`src/rtl/bp_pkg.sv`:
```
// rtl/bp_pkg.sv - shared defaults, entry record and saturating-increment helper
package bp_pkg;

  localparam int PC_W_DEFAULT  = 8;
  localparam int CNT_W_DEFAULT = 16;

  typedef struct packed {
    logic [PC_W_DEFAULT-1:0] pc;
    logic                    taken;
  } bp_entry_t;

  // Increments v, but holds at the all-ones value of a w-bit counter (w <= 32).
  function automatic logic [31:0] sat_inc(input logic [31:0] v, input int unsigned w);
    logic [31:0] max_v;
    max_v = (w >= 32) ? 32'hFFFF_FFFF : ((32'd1 << w) - 32'd1);
    return (v == max_v) ? v : v + 32'd1;
  endfunction

endpackage

```
`src/rtl/bp_fifo.sv`:
```
// rtl/bp_fifo.sv - circular prediction buffer with push, pop and flush
module bp_fifo
  import bp_pkg::*;
#(
  parameter int  DEPTH   = 4,
  parameter type entry_t = bp_entry_t,
  localparam int AW      = $clog2(DEPTH)
) (
  input  logic        clk,
  input  logic        rst,
  input  logic        push,
  input  logic        pop,
  input  logic        flush,
  input  entry_t      wdata,
  output entry_t      rdata,
  output logic        empty,
  output logic        full,
  output logic [AW:0] count
);

  entry_t          mem [DEPTH];
  logic   [AW-1:0] head;
  logic   [AW-1:0] tail;
  logic            push_eff;

  // A flush drops everything, including anything pushed in the same cycle.
  assign push_eff = push && !flush;

  always_ff @(posedge clk) begin
    if (push_eff) begin
      mem[tail] <= wdata;
    end
  end

  always_ff @(posedge clk) begin
    if (rst) begin
      head  <= '0;
      tail  <= '0;
      count <= '0;
    end else begin
      if (push_eff) begin
        tail <= tail + 1'b1;
      end
      if (flush) begin
        head  <= tail;
        count <= '0;
      end else begin
        if (pop) begin
          head <= head + 1'b1;
        end
        count <= count + (AW+1)'(push_eff) - (AW+1)'(pop);
      end
    end
  end

  assign rdata = mem[head];
  assign empty = (count == '0);
  assign full  = (count == (AW+1)'(DEPTH));

endmodule

```
`src/rtl/branch_resolve_queue.sv`:
```
// rtl/branch_resolve_queue.sv - in-order prediction tracking, resolve compare and predictor feedback
module branch_resolve_queue
  import bp_pkg::*;
#(
  parameter int DEPTH = 4,
  parameter int PC_W  = PC_W_DEFAULT,
  parameter int CNT_W = CNT_W_DEFAULT
) (
  input  logic             clk,
  input  logic             rst,
  input  logic             pred_valid,
  input  logic             pred_taken,
  input  logic [PC_W-1:0]  pred_pc,
  output logic             pred_ready,
  input  logic             res_valid,
  input  logic             res_taken,
  output logic             fb_valid,
  output logic             fb_taken,
  output logic             mispredict,
  output logic [PC_W-1:0]  mispredict_pc,
  output logic             err_orphan,
  output logic             empty,
  output logic             full,
  output logic [CNT_W-1:0] resolved_cnt,
  output logic [CNT_W-1:0] miss_cnt
);

  localparam int AW = $clog2(DEPTH);

  typedef struct packed {
    logic [PC_W-1:0] pc;
    logic            taken;
  } entry_t;

  entry_t      head_e;
  entry_t      new_e;
  logic [AW:0] occupancy;
  logic        res_acc;
  logic        is_miss;
  logic        push_acc;

  assign pred_ready = !full;
  assign new_e      = '{pc: pred_pc, taken: pred_taken};
  assign res_acc    = res_valid && (occupancy != '0);
  assign is_miss    = res_acc && (head_e.taken != res_taken);
  assign push_acc   = pred_valid && pred_ready;

  bp_fifo #(
    .DEPTH   (DEPTH),
    .entry_t (entry_t)
  ) u_fifo (
    .clk   (clk),
    .rst   (rst),
    .push  (push_acc),
    .pop   (res_acc && !is_miss),
    .flush (is_miss),
    .wdata (new_e),
    .rdata (head_e),
    .empty (empty),
    .full  (full),
    .count (occupancy)
  );

  always_ff @(posedge clk) begin
    if (rst) begin
      fb_valid      <= 1'b0;
      fb_taken      <= 1'b0;
      mispredict    <= 1'b0;
      mispredict_pc <= '0;
      err_orphan    <= 1'b0;
      resolved_cnt  <= '0;
      miss_cnt      <= '0;
    end else begin
      fb_valid   <= res_acc;
      fb_taken   <= res_acc && res_taken;
      mispredict <= is_miss;
      err_orphan <= res_valid && (occupancy == '0);
      if (res_acc) begin
        resolved_cnt <= CNT_W'(sat_inc(32'(resolved_cnt), CNT_W));
      end
      if (is_miss) begin
        mispredict_pc <= head_e.pc;
        miss_cnt      <= CNT_W'(sat_inc(32'(miss_cnt), CNT_W));
      end
    end
  end

endmodule

```
`config.mk`:
```
export PLATFORM = ihp-sg13g2
export DESIGN_NAME = branch_resolve_queue
export DESIGN_NICKNAME = d
export VERILOG_FILES = /design/src/rtl/bp_pkg.sv /design/src/rtl/bp_fifo.sv /design/src/rtl/branch_resolve_queue.sv
export SDC_FILE = /design/constraint.sdc
export NUM_CORES = 1
export LEC_CHECK = 0
export ABC_AREA = 1
export CORE_ASPECT_RATIO = 1.5
export CORE_MARGIN = 30
export CORE_UTILIZATION = 60
export CTS_CLUSTER_SIZE = 5
export DETAILED_ROUTE_END_ITERATION = 10
export DONT_BUFFER_PORTS = 1
export GPL_TIMING_DRIVEN = 0
export PLACE_DENSITY_LB_ADDON = 0.3
export RECOVER_POWER = 100
export SETUP_SLACK_MARGIN = 0.1
export SKIP_LAST_GASP = 1
export SLEW_MARGIN = 30
export SYNTH_ARGS = -nofsm -noshare
export SYNTH_HDL_FRONTEND = slang
export SYNTH_SLANG_ARGS = --single-unit
```
`constraint.sdc`:
```
create_clock -name clk -period 1.9 [get_ports clk]
set_input_delay 0.095 -clock clk [delete_from_list [all_inputs] [get_ports clk]]
set_output_delay 0.095 -clock clk [all_outputs]
set_load 0.03 [all_outputs]
```
==> results.py, run 1 <==
metrics = {
    "outcome": {
        "outcome": "complete, but fails checks",
        "failed_checks": "max-fanout violations, negative setup slack",
    },
    "global_route": {
        "grt_start_max_net_pins": 17,
        "grt_first_pass_wirelength_microns": 27630,
        "grt_pass1_vias": 3899,
        "grt_use_total_pct": 8.091,
        "antenna_found_initial": 0,
        "overflow": 0,
    },
    "sta": {
        "fin_skew_ps": 4.615,
        "fin_crit_sh_pct": 108.7,
        "period_needed_ps": 2066,
        "drv_fanout": 1,
        "tightest_slew_ps": 386.6,
        "hold_ws_ps": 93.42,
        "drv_slew": 0,
        "hold_viol_final": 0,
        "grt_setup_unrepaired": "true",
        "finalSetupViolCount": 19,
        "fmaxAchievable_ghz": 0.4840,
        "setup_slack_ps": -166.1,
        "slew_headroom_pct": 84.58,
    },
    "clock_network": {
        "clkSinkCount": 89,
        "path_clk_slew_ps": 40,
        "root_buffer": "buf_4",
        "h-tree-depth": 4,
        "cts_buffers": 17,
        "clock_latency_ps": 340,
        "clock_path_buffers": 2,
        "cts_tree": "done",
    },
    "hold_path": {
        "hold_path_class": "in -> reg",
    },
    "floorplanning": {
        "start_util_pct": 61.90,
        "n_tap_cell": 0,
        "num_io_pins": 61,
        "die_area_sq_um": 30570,
        "die_y_microns": 199.7,
        "design.core.area_sq_um": 12610,
        "die_w_microns": 153.1,
        "rows": 36,
    },
    "synthesis": {
        "syn_area_sq_um": 7804,
        "yosys.area.top_type_share_pct": 55.87,
        "syn_inst": 492,
        "syn-mean-instance-area_sq_um": 15.86,
        "synth.most_common_cell": "nand2_1",
        "ys_top_cells_by_area": "dfrbpq_1 (56%), nand2_1 (9.5%), a21oi_1 (5.9%), o21ai_1 (4.8%), nor2_1 (3.8%)",
        "ys_seq_elements": 89,
        "synth_commonest_cells": "nand2_1 (102), dfrbpq_1 (89), a21oi_1 (51)",
        "synth_cell_types": 29,
        "synth_top_flop_cell": "dfrbpq_1",
        "synth_top_area_cell": "dfrbpq_1",
        "synth-warning-count": 1,
        "yosysSeqAreaShare_pct": 55.87,
    },
    "worst_setup_path": {
        "slowest_delay_ps": 250,
        "crit_type": "reg -> reg",
        "arrival_ps": 2290,
        "r2r_slack_ps": -170,
        "endpoint_kind": "flip-flop",
        "slowest_stage": "dfrbpq_2",
        "cp_max_fo": 4,
        "worstPathRequired_ps": 2120,
        "crit_top_cell": "buf_1",
        "crit_chain": "nand2_2, buf_1, buf_1, buf_1, buf_1, buf_1, buf_1, buf_2, buf_1, buf_1, buf_1, buf_1, buf_2, buf_1, buf_1, buf_1, buf_1, buf_2, buf_8, buf_8, xnor2_1, nand3_1, nand2_2, nor2_2",
        "startpoint_type": "flip-flop",
    },
    "detailed_routing": {
        "via_count": 4533,
        "routed_wl_microns": 20380,
        "drtPass1Iterations": 5,
        "drt_iter0_markers": 487,
        "drtAntennaViolNets": 0,
        "vias_per_cell": 6.151,
        "wire_per_inst_microns": 27.66,
        "drc": 0,
    },
    "final_layout": {
        "drive_gt1_share_pct": 19.95,
        "layout.nets": 746,
        "area_delta_synth_final_pct": 36.15,
        "stdcell_count": 737,
        "antenna_cells": 0,
        "finalInstanceArea_sq_um": 10630,
    },
    "power_and_ir_drop": {
        "power_density_nw_per_um2": 571.3,
        "peakVddDrop_mv": 5.249,
        "total_power_w": 0.006070,
        "leakage_nw": 213.6,
    },
    "job": {
        "drv_cap": 0,
    },
    "placed_design": {
        "placed_cells": 607,
        "finalWeightedCongestion": 0.5288,
        "detailed_place_hpwl_microns": 12270,
        "numPortBuffers": 0,
        "place_area_sq_um": 8638,
    },
}
[layout make-up]
cell class                      instances  area, sq um
Buffer                                 18        234.1
Clock inverter                          7        38.10
Fill cell                             398         1981
Timing Repair Buffer                  133         1481
Tie cell                               89        645.9
Inverter                               48        277.6
Sequential cell                        89         4380
Clock buffer                           17        391.9
Multi-Input combinational cell        336         3177
[state kept, by name (all words and copies together) (netlist names), 2 cells and up, named ones only]
signal	flops
miss_cnt	16
u_fifo.tail	2
u_fifo.mem	36
u_fifo.count	3
mispredict_pc	8
u_fifo.head	2
resolved_cnt	16
[critical path: cells and delay by family, from the launching register on]
family / cells / cell delay, ps
XOR/XNOR: 1 / 100
buffers and inverters: 19 / 1320
AND/OR/NAND/NOR: 4 / 290
flip-flops: 1 / 250
[cell families after synthesis]
| family | after synthesis | synth area share (%) |
|---|---|---|
| other cells | 1 | 0.09301 |
| flops | 89 | 55.87 |
| simple gates | 217 | 22.86 |
| compound gates | 105 | 12.74 |
| xor+xnor | 14 | 2.604 |
| buf+inv | 66 | 5.836 |
[routing by layer]
layer   share of wire [%]  global-route usage (%)  routed length [microns]
Metal2                 50                   22.43                    10230
Metal3                 38                   10.66                     7730
Metal4                 12                  0.8852                     2406
Metal5              0.093                       0                       19
[timing repair]
action	CTS	global route
setup endpoints to repair	81	63
hold buffers	12	1
pin swaps	13	31
setup buffers	56	37
hold endpoints to repair	41	2
resized for setup	60	73
[report_power, final]
part	internal, W	switching [W]	total [W]
Combinational	0.000571	0.000854	0.00143
Sequential	0.00323	0.000286	0.00352
Clock	0.000647	0.000480	0.00113
Total	0.00445	0.00162	0.00607
[path summary, 6_finish.rpt]
path	from	endpoint	cells after the start
worst max register to register	miss_cnt[1]	miss_cnt[2]	24
worst max-delay path	miss_cnt[1]	miss_cnt[2]	24
worst min register to register	u_fifo.mem[0][1]	u_fifo.mem[0][1]	2
worst min-delay path	res_valid	resolved_cnt[15]	5
[cells in the final DEF, fill, tap and decap left out, drive strengths merged]
| master | count |
|---|---|
| a21oi | 55 |
| inv | 55 |
| o21ai | 41 |
| nand4 | 3 |
| buf | 155 |
| nor2b | 8 |
| dlygate4sd3 | 13 |
| xor2 | 3 |
| nor3 | 16 |
| and2 | 2 |
| nor2 | 45 |
| xnor2 | 11 |
| a221oi | 1 |
| and3 | 3 |
| dfrbpq | 89 |
| nand2 | 112 |
| a22oi | 8 |
| nand3 | 24 |
| tiehi | 89 |
| or2 | 1 |
| nand2b | 3 |
[per-stage QoR]
step | setup TNS [ps] | util, % | setup WS (ps)
final | -1369 | 84.28 | -166.1
after global routing | -4406 | 84.28 | -252.6
after CTS | 0 | 78.93 | 85.37
after detailed placement | -31740 | 68.52 | -802.9
after global placement | -12650 | 66.97 | -360.4
after floorplan | 0 | - | 216.9
Note: power is estimated with default switching activity, not from simulation.
==> run 2: changes to the inputs <==
CTS_BUF_LIST = sg13g2_buf_4 sg13g2_buf_8   (was unset)
GPL_TIMING_DRIVEN = unset   (was 0)
==> run 2 against run 1 <==
The flow finishes with violations (max-fanout violations). Largest cell class unchanged. Via count shrank 19%. Combinational power shrank 24%. Core utilization shrank 10 points. Clock-buffer cell count is the same. Sequential power shrank 2%. First-iteration DRC count shrank 51%. Total power shrank 6.8%.
==> results.py, run 2 (synthesis gave the netlist of run 1 again) <==
metrics = {
    "outcome": {
        "outcome": "complete, but fails checks",
        "failed_checks": "max-fanout violations",
    },
    "detailed_routing": {
        "drtAntennaViolNets": 0,
        "routed_wl_microns": 15200,
        "drtPass1Iterations": 4,
        "drc": 0,
        "via_count": 3679,
        "drt_iter0_markers": 241,
        "vias_per_cell": 5.557,
        "wl_metal2_microns": 8832,
        "wl_metal4_microns": 423,
        "wl_metal3_microns": 5945,
        "wire_per_inst_microns": 22.96,
    },
    "sta": {
        "hold_ws_ps": 110.9,
        "fin_skew_ps": 5.077,
        "period_needed_ps": 1792,
        "fmaxAchievable_ghz": 0.5579,
        "drv_slew": 0,
        "drv_fanout": 1,
        "slew_headroom_pct": 89.40,
        "grt_setup_unrepaired": "true",
        "fin_crit_sh_pct": 94.34,
        "fin_tns_setup_ps": 0,
        "hold_viol_final": 0,
        "setup_slack_ps": 107.6,
        "finalSetupViolCount": 0,
        "tightest_slew_ps": 265.8,
    },
    "placed_design": {
        "place_area_sq_um": 8611,
        "finalWeightedCongestion": 0.5165,
        "detailed_place_hpwl_microns": 11600,
        "numPortBuffers": 0,
        "place_ws_ps": 42.41,
    },
    "worst_setup_path": {
        "arrival_ps": 2010,
        "r2r_slack_ps": 110,
        "crit_type": "reg -> reg",
        "startpoint_type": "flip-flop",
        "regToRegEndpoint": "miss_cnt[10]",
        "cp_max_fo": 8,
        "r2r_cells": 11,
        "worstPathRequired_ps": 2120,
        "r2r_start": "miss_cnt[0]",
        "endpoint_kind": "flip-flop",
    },
    "final_layout": {
        "drive_gt1_share_pct": 7.402,
        "finalInstanceArea_sq_um": 9366,
        "most-common-layout-cells": "nand2_1 (101), dfrbpq_1 (89), tiehi (89)",
        "final_common_cell": "nand2_1",
        "layout.nets": 671,
        "antenna_cells": 0,
        "largestRegisters": "u_fifo.mem: 36 flops, miss_cnt: 16 flops, resolved_cnt: 16 flops",
        "area_delta_synth_final_pct": 20.02,
        "largest_register_ffs": 36,
        "largest-register": "u_fifo.mem",
    },
    "power_and_ir_drop": {
        "peakVddDrop_mv": 5.280,
        "swShare_pct": 25.26,
        "power_density_nw_per_um2": 604.3,
        "pwr-share-comb_pct": 19.1,
        "power_frac_seq_pct": 61.2,
        "internal-power_w": 0.004230,
        "leakage_nw": 252.3,
        "p_sw_w": 0.001429,
        "pwr-share-clk_pct": 19.7,
        "total_power_w": 0.005660,
    },
    "clock_network": {
        "clock_latency_ps": 350,
        "cts_tree": "done",
        "clock_path_buffers": 2,
        "path_clk_slew_ps": 40,
        "h-tree-depth": 4,
        "cts_buffers": 17,
        "root_buffer": "buf_4",
        "clkSinkCount": 89,
    },
    "hold_path": {
        "min_path_cells": 5,
        "hp-start": "pred_valid",
        "min_to": "u_fifo.count[0]",
        "hold_path_class": "in -> reg",
    },
    "floorplanning": {
        "design.core.area_sq_um": 12610,
        "die_w_microns": 153.1,
        "rows": 36,
        "start_util_pct": 61.90,
        "die_y_microns": 199.7,
        "die_area_sq_um": 30570,
        "num_io_pins": 61,
        "n_tap_cell": 0,
    },
    "global_route": {
        "overflow": 0,
        "grt_pass1_vias": 3537,
        "grt_first_pass_wirelength_microns": 23410,
        "grt_start_max_net_pins": 25,
        "antenna_found_initial": 0,
        "grt_use_total_pct": 6.812,
    },
    "job": {
        "drv_cap": 0,
    },
}
[run 2: worst max path at each step]
stage	start	end	slack (ps)	cells after the start
2_1_floorplan	u_fifo.count[1]	u_fifo.mem[1][0]	220	12
3_3_place_gp	resolved_cnt[1]	resolved_cnt[6]	170	15
4_1_cts	resolved_cnt[1]	resolved_cnt[6]	130	15
6_report	miss_cnt[0]	miss_cnt[10]	110	11
3_5_place_dp	miss_cnt[0]	miss_cnt[9]	40	11
5_1_grt	miss_cnt[0]	miss_cnt[10]	9	11
[run 2: final cells by class]
cell class                      count  area [sq um]
Sequential cell                    89          4360
Fill cell                         551          3241
Multi-Input combinational cell    336          2977
Timing Repair Buffer               76         685.8
Tie cell                           89         645.9
Clock buffer                       17         391.9
Inverter                           48         266.7
Clock inverter                      7         38.10
[run 2: metrics by stage]
stage	util, %	cells
floorplan	-	580
global placement	68.31	610
detailed placement	68.31	610
CTS	73.52	649
global route	74.29	662
finish	74.29	662
[run 2: timing repair]
action / 4_1_cts / 5_1_grt
resized for setup: 1 / 4
setup buffers: 3 / 9
setup endpoints to repair: 17 / 26
gates cloned: 0 / 0
endpoints found under the hold margin: 66 / 0
hold buffers: 12 / 0
pin swaps: 0 / 7
[run 2: worst max-delay path, cell delays in order, from the launching register on]
cell and delay, ps:
dfrbpq_1 200, nand2_2 80, nor3_2 100, nand4_1 190
nor3_2 140, nand4_1 200, nor3_1 200, nand3_1 120
buf_4 120, nand2_2 100, nand2_1 120, a21oi_2 90
[run 2: per-layer routing]
metal   global-route usage (%)  share of wire, %  vias up
Metal1                       -                 -     1920
Metal3                   9.584                39       83
Metal2                   18.80                58     1676
Metal5                       0                 0        -
Metal4                 0.03001               2.8        0
[run 2: power groups by stage]
stage                     Sequential, W  Combinational (W)  Clock, W
after detailed placement        0.00350            0.00104         0
after floorplan                 0.00345           0.000759         0
after CTS                       0.00347            0.00107   0.00114
after global placement          0.00347           0.000995         0
after global routing            0.00350            0.00122   0.00121
final                           0.00346            0.00108   0.00111
==> run 3: changes to the inputs <==
BUFFER_PORTS_ARGS = -buffer_cell sg13g2_buf_2   (was unset)
CORE_UTILIZATION = 59   (was 60)
DONT_BUFFER_PORTS = unset   (was 1)
==> run 3 against run 2 <==
The flow still finishes with violations (max-fanout violations). Worst setup slack worse by 67 ps. Final area is 4.2% higher. Global-route usage decreased by 0.22 points. Die area rose by 1.1%. Sequential power down 2%. Core utilization grew 0.26 points. Final cell count rose by 7.1%. Worst hold slack lost 79 ps. Fmax fell by 3.6%.
==> results.py, run 3 (synthesis gave the netlist of run 1 again) <==
metrics = {
    "worst_setup_path": {
        "crit_buf_inv": 2,
        "regToRegEndpoint": "miss_cnt[3]",
        "r2r_slack_ps": 40,
        "crit_end": "miss_cnt[3]",
        "crit_start": "miss_cnt[1]",
        "cp_max_fo": 4,
        "r2r_start": "miss_cnt[1]",
        "arrival_ps": 1970,
        "crit_type": "reg -> reg",
        "endpoint_kind": "flip-flop",
        "critical_path.top_delay_family": "simple AND/OR/NAND/NOR gates",
        "worstPathRequired_ps": 2010,
        "slowest_delay_ps": 200,
        "crit_chain": "nand2_2, nor3_2, nand4_1, nor3_2, nand4_1, nor3_2, nand3_1, buf_1, buf_2, nand3_1, nand2_1, nor2_2",
        "cp.depth": 12,
        "slowest_stage": "dfrbpq_2",
        "crit_top_cell": "nor3_2",
        "r2r_cells": 12,
        "startpoint_type": "flip-flop",
    },
    "global_route": {
        "grt-busiest-layer": "Metal2",
        "use_metal4_pct": 0,
        "grt_first_pass_wirelength_microns": 22950,
        "overflow": 0,
        "antenna_found_initial": 0,
        "grt_use_total_pct": 6.596,
        "grt_start_max_net_pins": 17,
        "grtUsagemetal3_pct": 9.409,
        "grt_pass1_vias": 3653,
        "use_metal2_pct": 18.08,
    },
    "power_and_ir_drop": {
        "p_sw_w": 0.001429,
        "pwr-share-clk_pct": 19.8,
        "peakVddDrop_mv": 5.437,
        "leakage_nw": 255.9,
        "internal-power_w": 0.004276,
        "swShare_pct": 25.04,
        "power_frac_seq_pct": 59.7,
        "power_density_nw_per_um2": 584.5,
        "pwr-share-comb_pct": 20.5,
        "total_power_w": 0.005705,
    },
    "floorplanning": {
        "design.core.area_sq_um": 13090,
        "die_y_microns": 200.9,
        "die_area_sq_um": 30910,
        "n_tap_cell": 0,
        "rows": 37,
        "num_io_pins": 61,
        "die_w_microns": 153.9,
        "start_util_pct": 59.61,
    },
    "final_layout": {
        "fillers": 625,
        "drive_gt1_share_pct": 12.83,
        "ff_latch_area_sq_um": 4369,
        "most-common-layout-cells": "buf_1 (100), nand2_1 (92), tiehi (89)",
        "largestRegisters": "u_fifo.mem: 36 flops, miss_cnt: 16 flops, resolved_cnt: 16 flops",
        "area_delta_synth_final_pct": 25.06,
        "multiInputGateArea_sq_um": 3061,
        "utilization_pct": 74.55,
        "largest-register": "u_fifo.mem",
        "largest_register_ffs": 36,
        "antenna_cells": 0,
        "stdcell_count": 709,
        "layout.nets": 718,
        "final_common_cell": "buf_1",
    },
    "sta": {
        "fin_skew_ps": 4.997,
        "period_needed_ps": 1859,
        "drv_fanout": 1,
        "fin_crit_sh_pct": 97.85,
        "hold_ws_ps": 31.95,
        "hold_viol_final": 0,
        "tightest_slew_ps": 233.1,
        "finalSetupViolCount": 0,
        "fmaxAchievable_ghz": 0.5379,
        "grt_setup_unrepaired": "true",
        "slew_headroom_pct": 90.70,
        "drv_slew": 0,
        "fin_tns_setup_ps": 0,
    },
    "outcome": {
        "failed_checks": "max-fanout violations",
        "outcome": "complete, but fails checks",
    },
    "hold_path": {
        "hold_path_class": "in -> reg",
    },
    "clock_network": {
        "hold_buffers": 0,
        "cts_tree": "done",
        "clock_latency_ps": 230,
        "h-tree-depth": 4,
        "path_clk_slew_ps": 30,
        "clkSinkCount": 89,
        "root_buffer": "buf_8",
        "cts_buffers": 17,
        "clock_path_buffers": 2,
    },
    "detailed_routing": {
        "drt_iter0_markers": 289,
        "routed_wl_microns": 15060,
        "drtPass1Iterations": 4,
        "drtAntennaViolNets": 0,
        "drc": 0,
        "via_count": 3853,
        "wire_per_inst_microns": 21.25,
        "vias_per_cell": 5.434,
    },
    "placed_design": {
        "detailed_place_hpwl_microns": 11170,
        "numPortBuffers": 60,
        "placed_cells": 654,
        "finalWeightedCongestion": 0.5203,
    },
    "job": {
        "drv_cap": 0,
    },
}
[run 3: worst min path at each step]
stage / slack, ps / to / cells after the start / startpoint
CTS: 20 / err_orphan / 2 / res_valid
floorplan: 190 / err_orphan / 1 / res_valid
detailed placement: 270 / err_orphan / 2 / res_valid
global placement: 270 / err_orphan / 2 / res_valid
global route: 10 / err_orphan / 2 / res_valid
finish: 30 / err_orphan / 2 / res_valid
[run 3: metrics by stage]
stage	setup WS, ps	area, sq um
floorplan	216.9	8442
CTS	116.5	9504
global placement	196.6	9036
detailed placement	29.47	9036
finish	40.84	9760
global route	-61.02	9760
[run 3: cell type report]
class | count | area share [%]
repair buffers | 123 | 10.02
clock buffers | 17 | 4.109
inverters | 48 | 2.733
clock inverters | 7 | 0.3904
tie cells | 89 | 6.618
flip-flops and latches | 89 | 44.77
multi-input cells | 336 | 31.36
[run 3: worst register-to-register path, stage by stage (launching register included)]
cell and delay (ps):
dfrbpq_2 200, nand2_2 80, nor3_2 150, nand4_1 190
nor3_2 180, nand4_1 190, nor3_2 150, nand3_1 180
buf_1 110, buf_2 90, nand3_1 50, nand2_1 90
nor2_2 70
[run 3: routing by layer]
metal,share of wire [%],wire (microns)
Metal2,56,8486
Metal3,40,5992
Metal4,3.8,567
Metal5,0.12,18
[run 3: what timing repair did]
item,CTS,global route
pin swaps,3,22
endpoints found under the hold margin,0,0
setup buffers,4,27
cloned,0,0
setup endpoints to repair,20,31
resized for setup,0,37
[run 3: power groups by stage]
stage | clock [W] | combinational (W) | sequential [W]
floorplan | 0 | 0.000759 | 0.00345
global placement | 0 | 0.00113 | 0.00341
detailed placement | 0 | 0.00116 | 0.00343
CTS | 0.00115 | 0.00117 | 0.00340
global route | 0.00122 | 0.00132 | 0.00344
finish | 0.00113 | 0.00117 | 0.00340
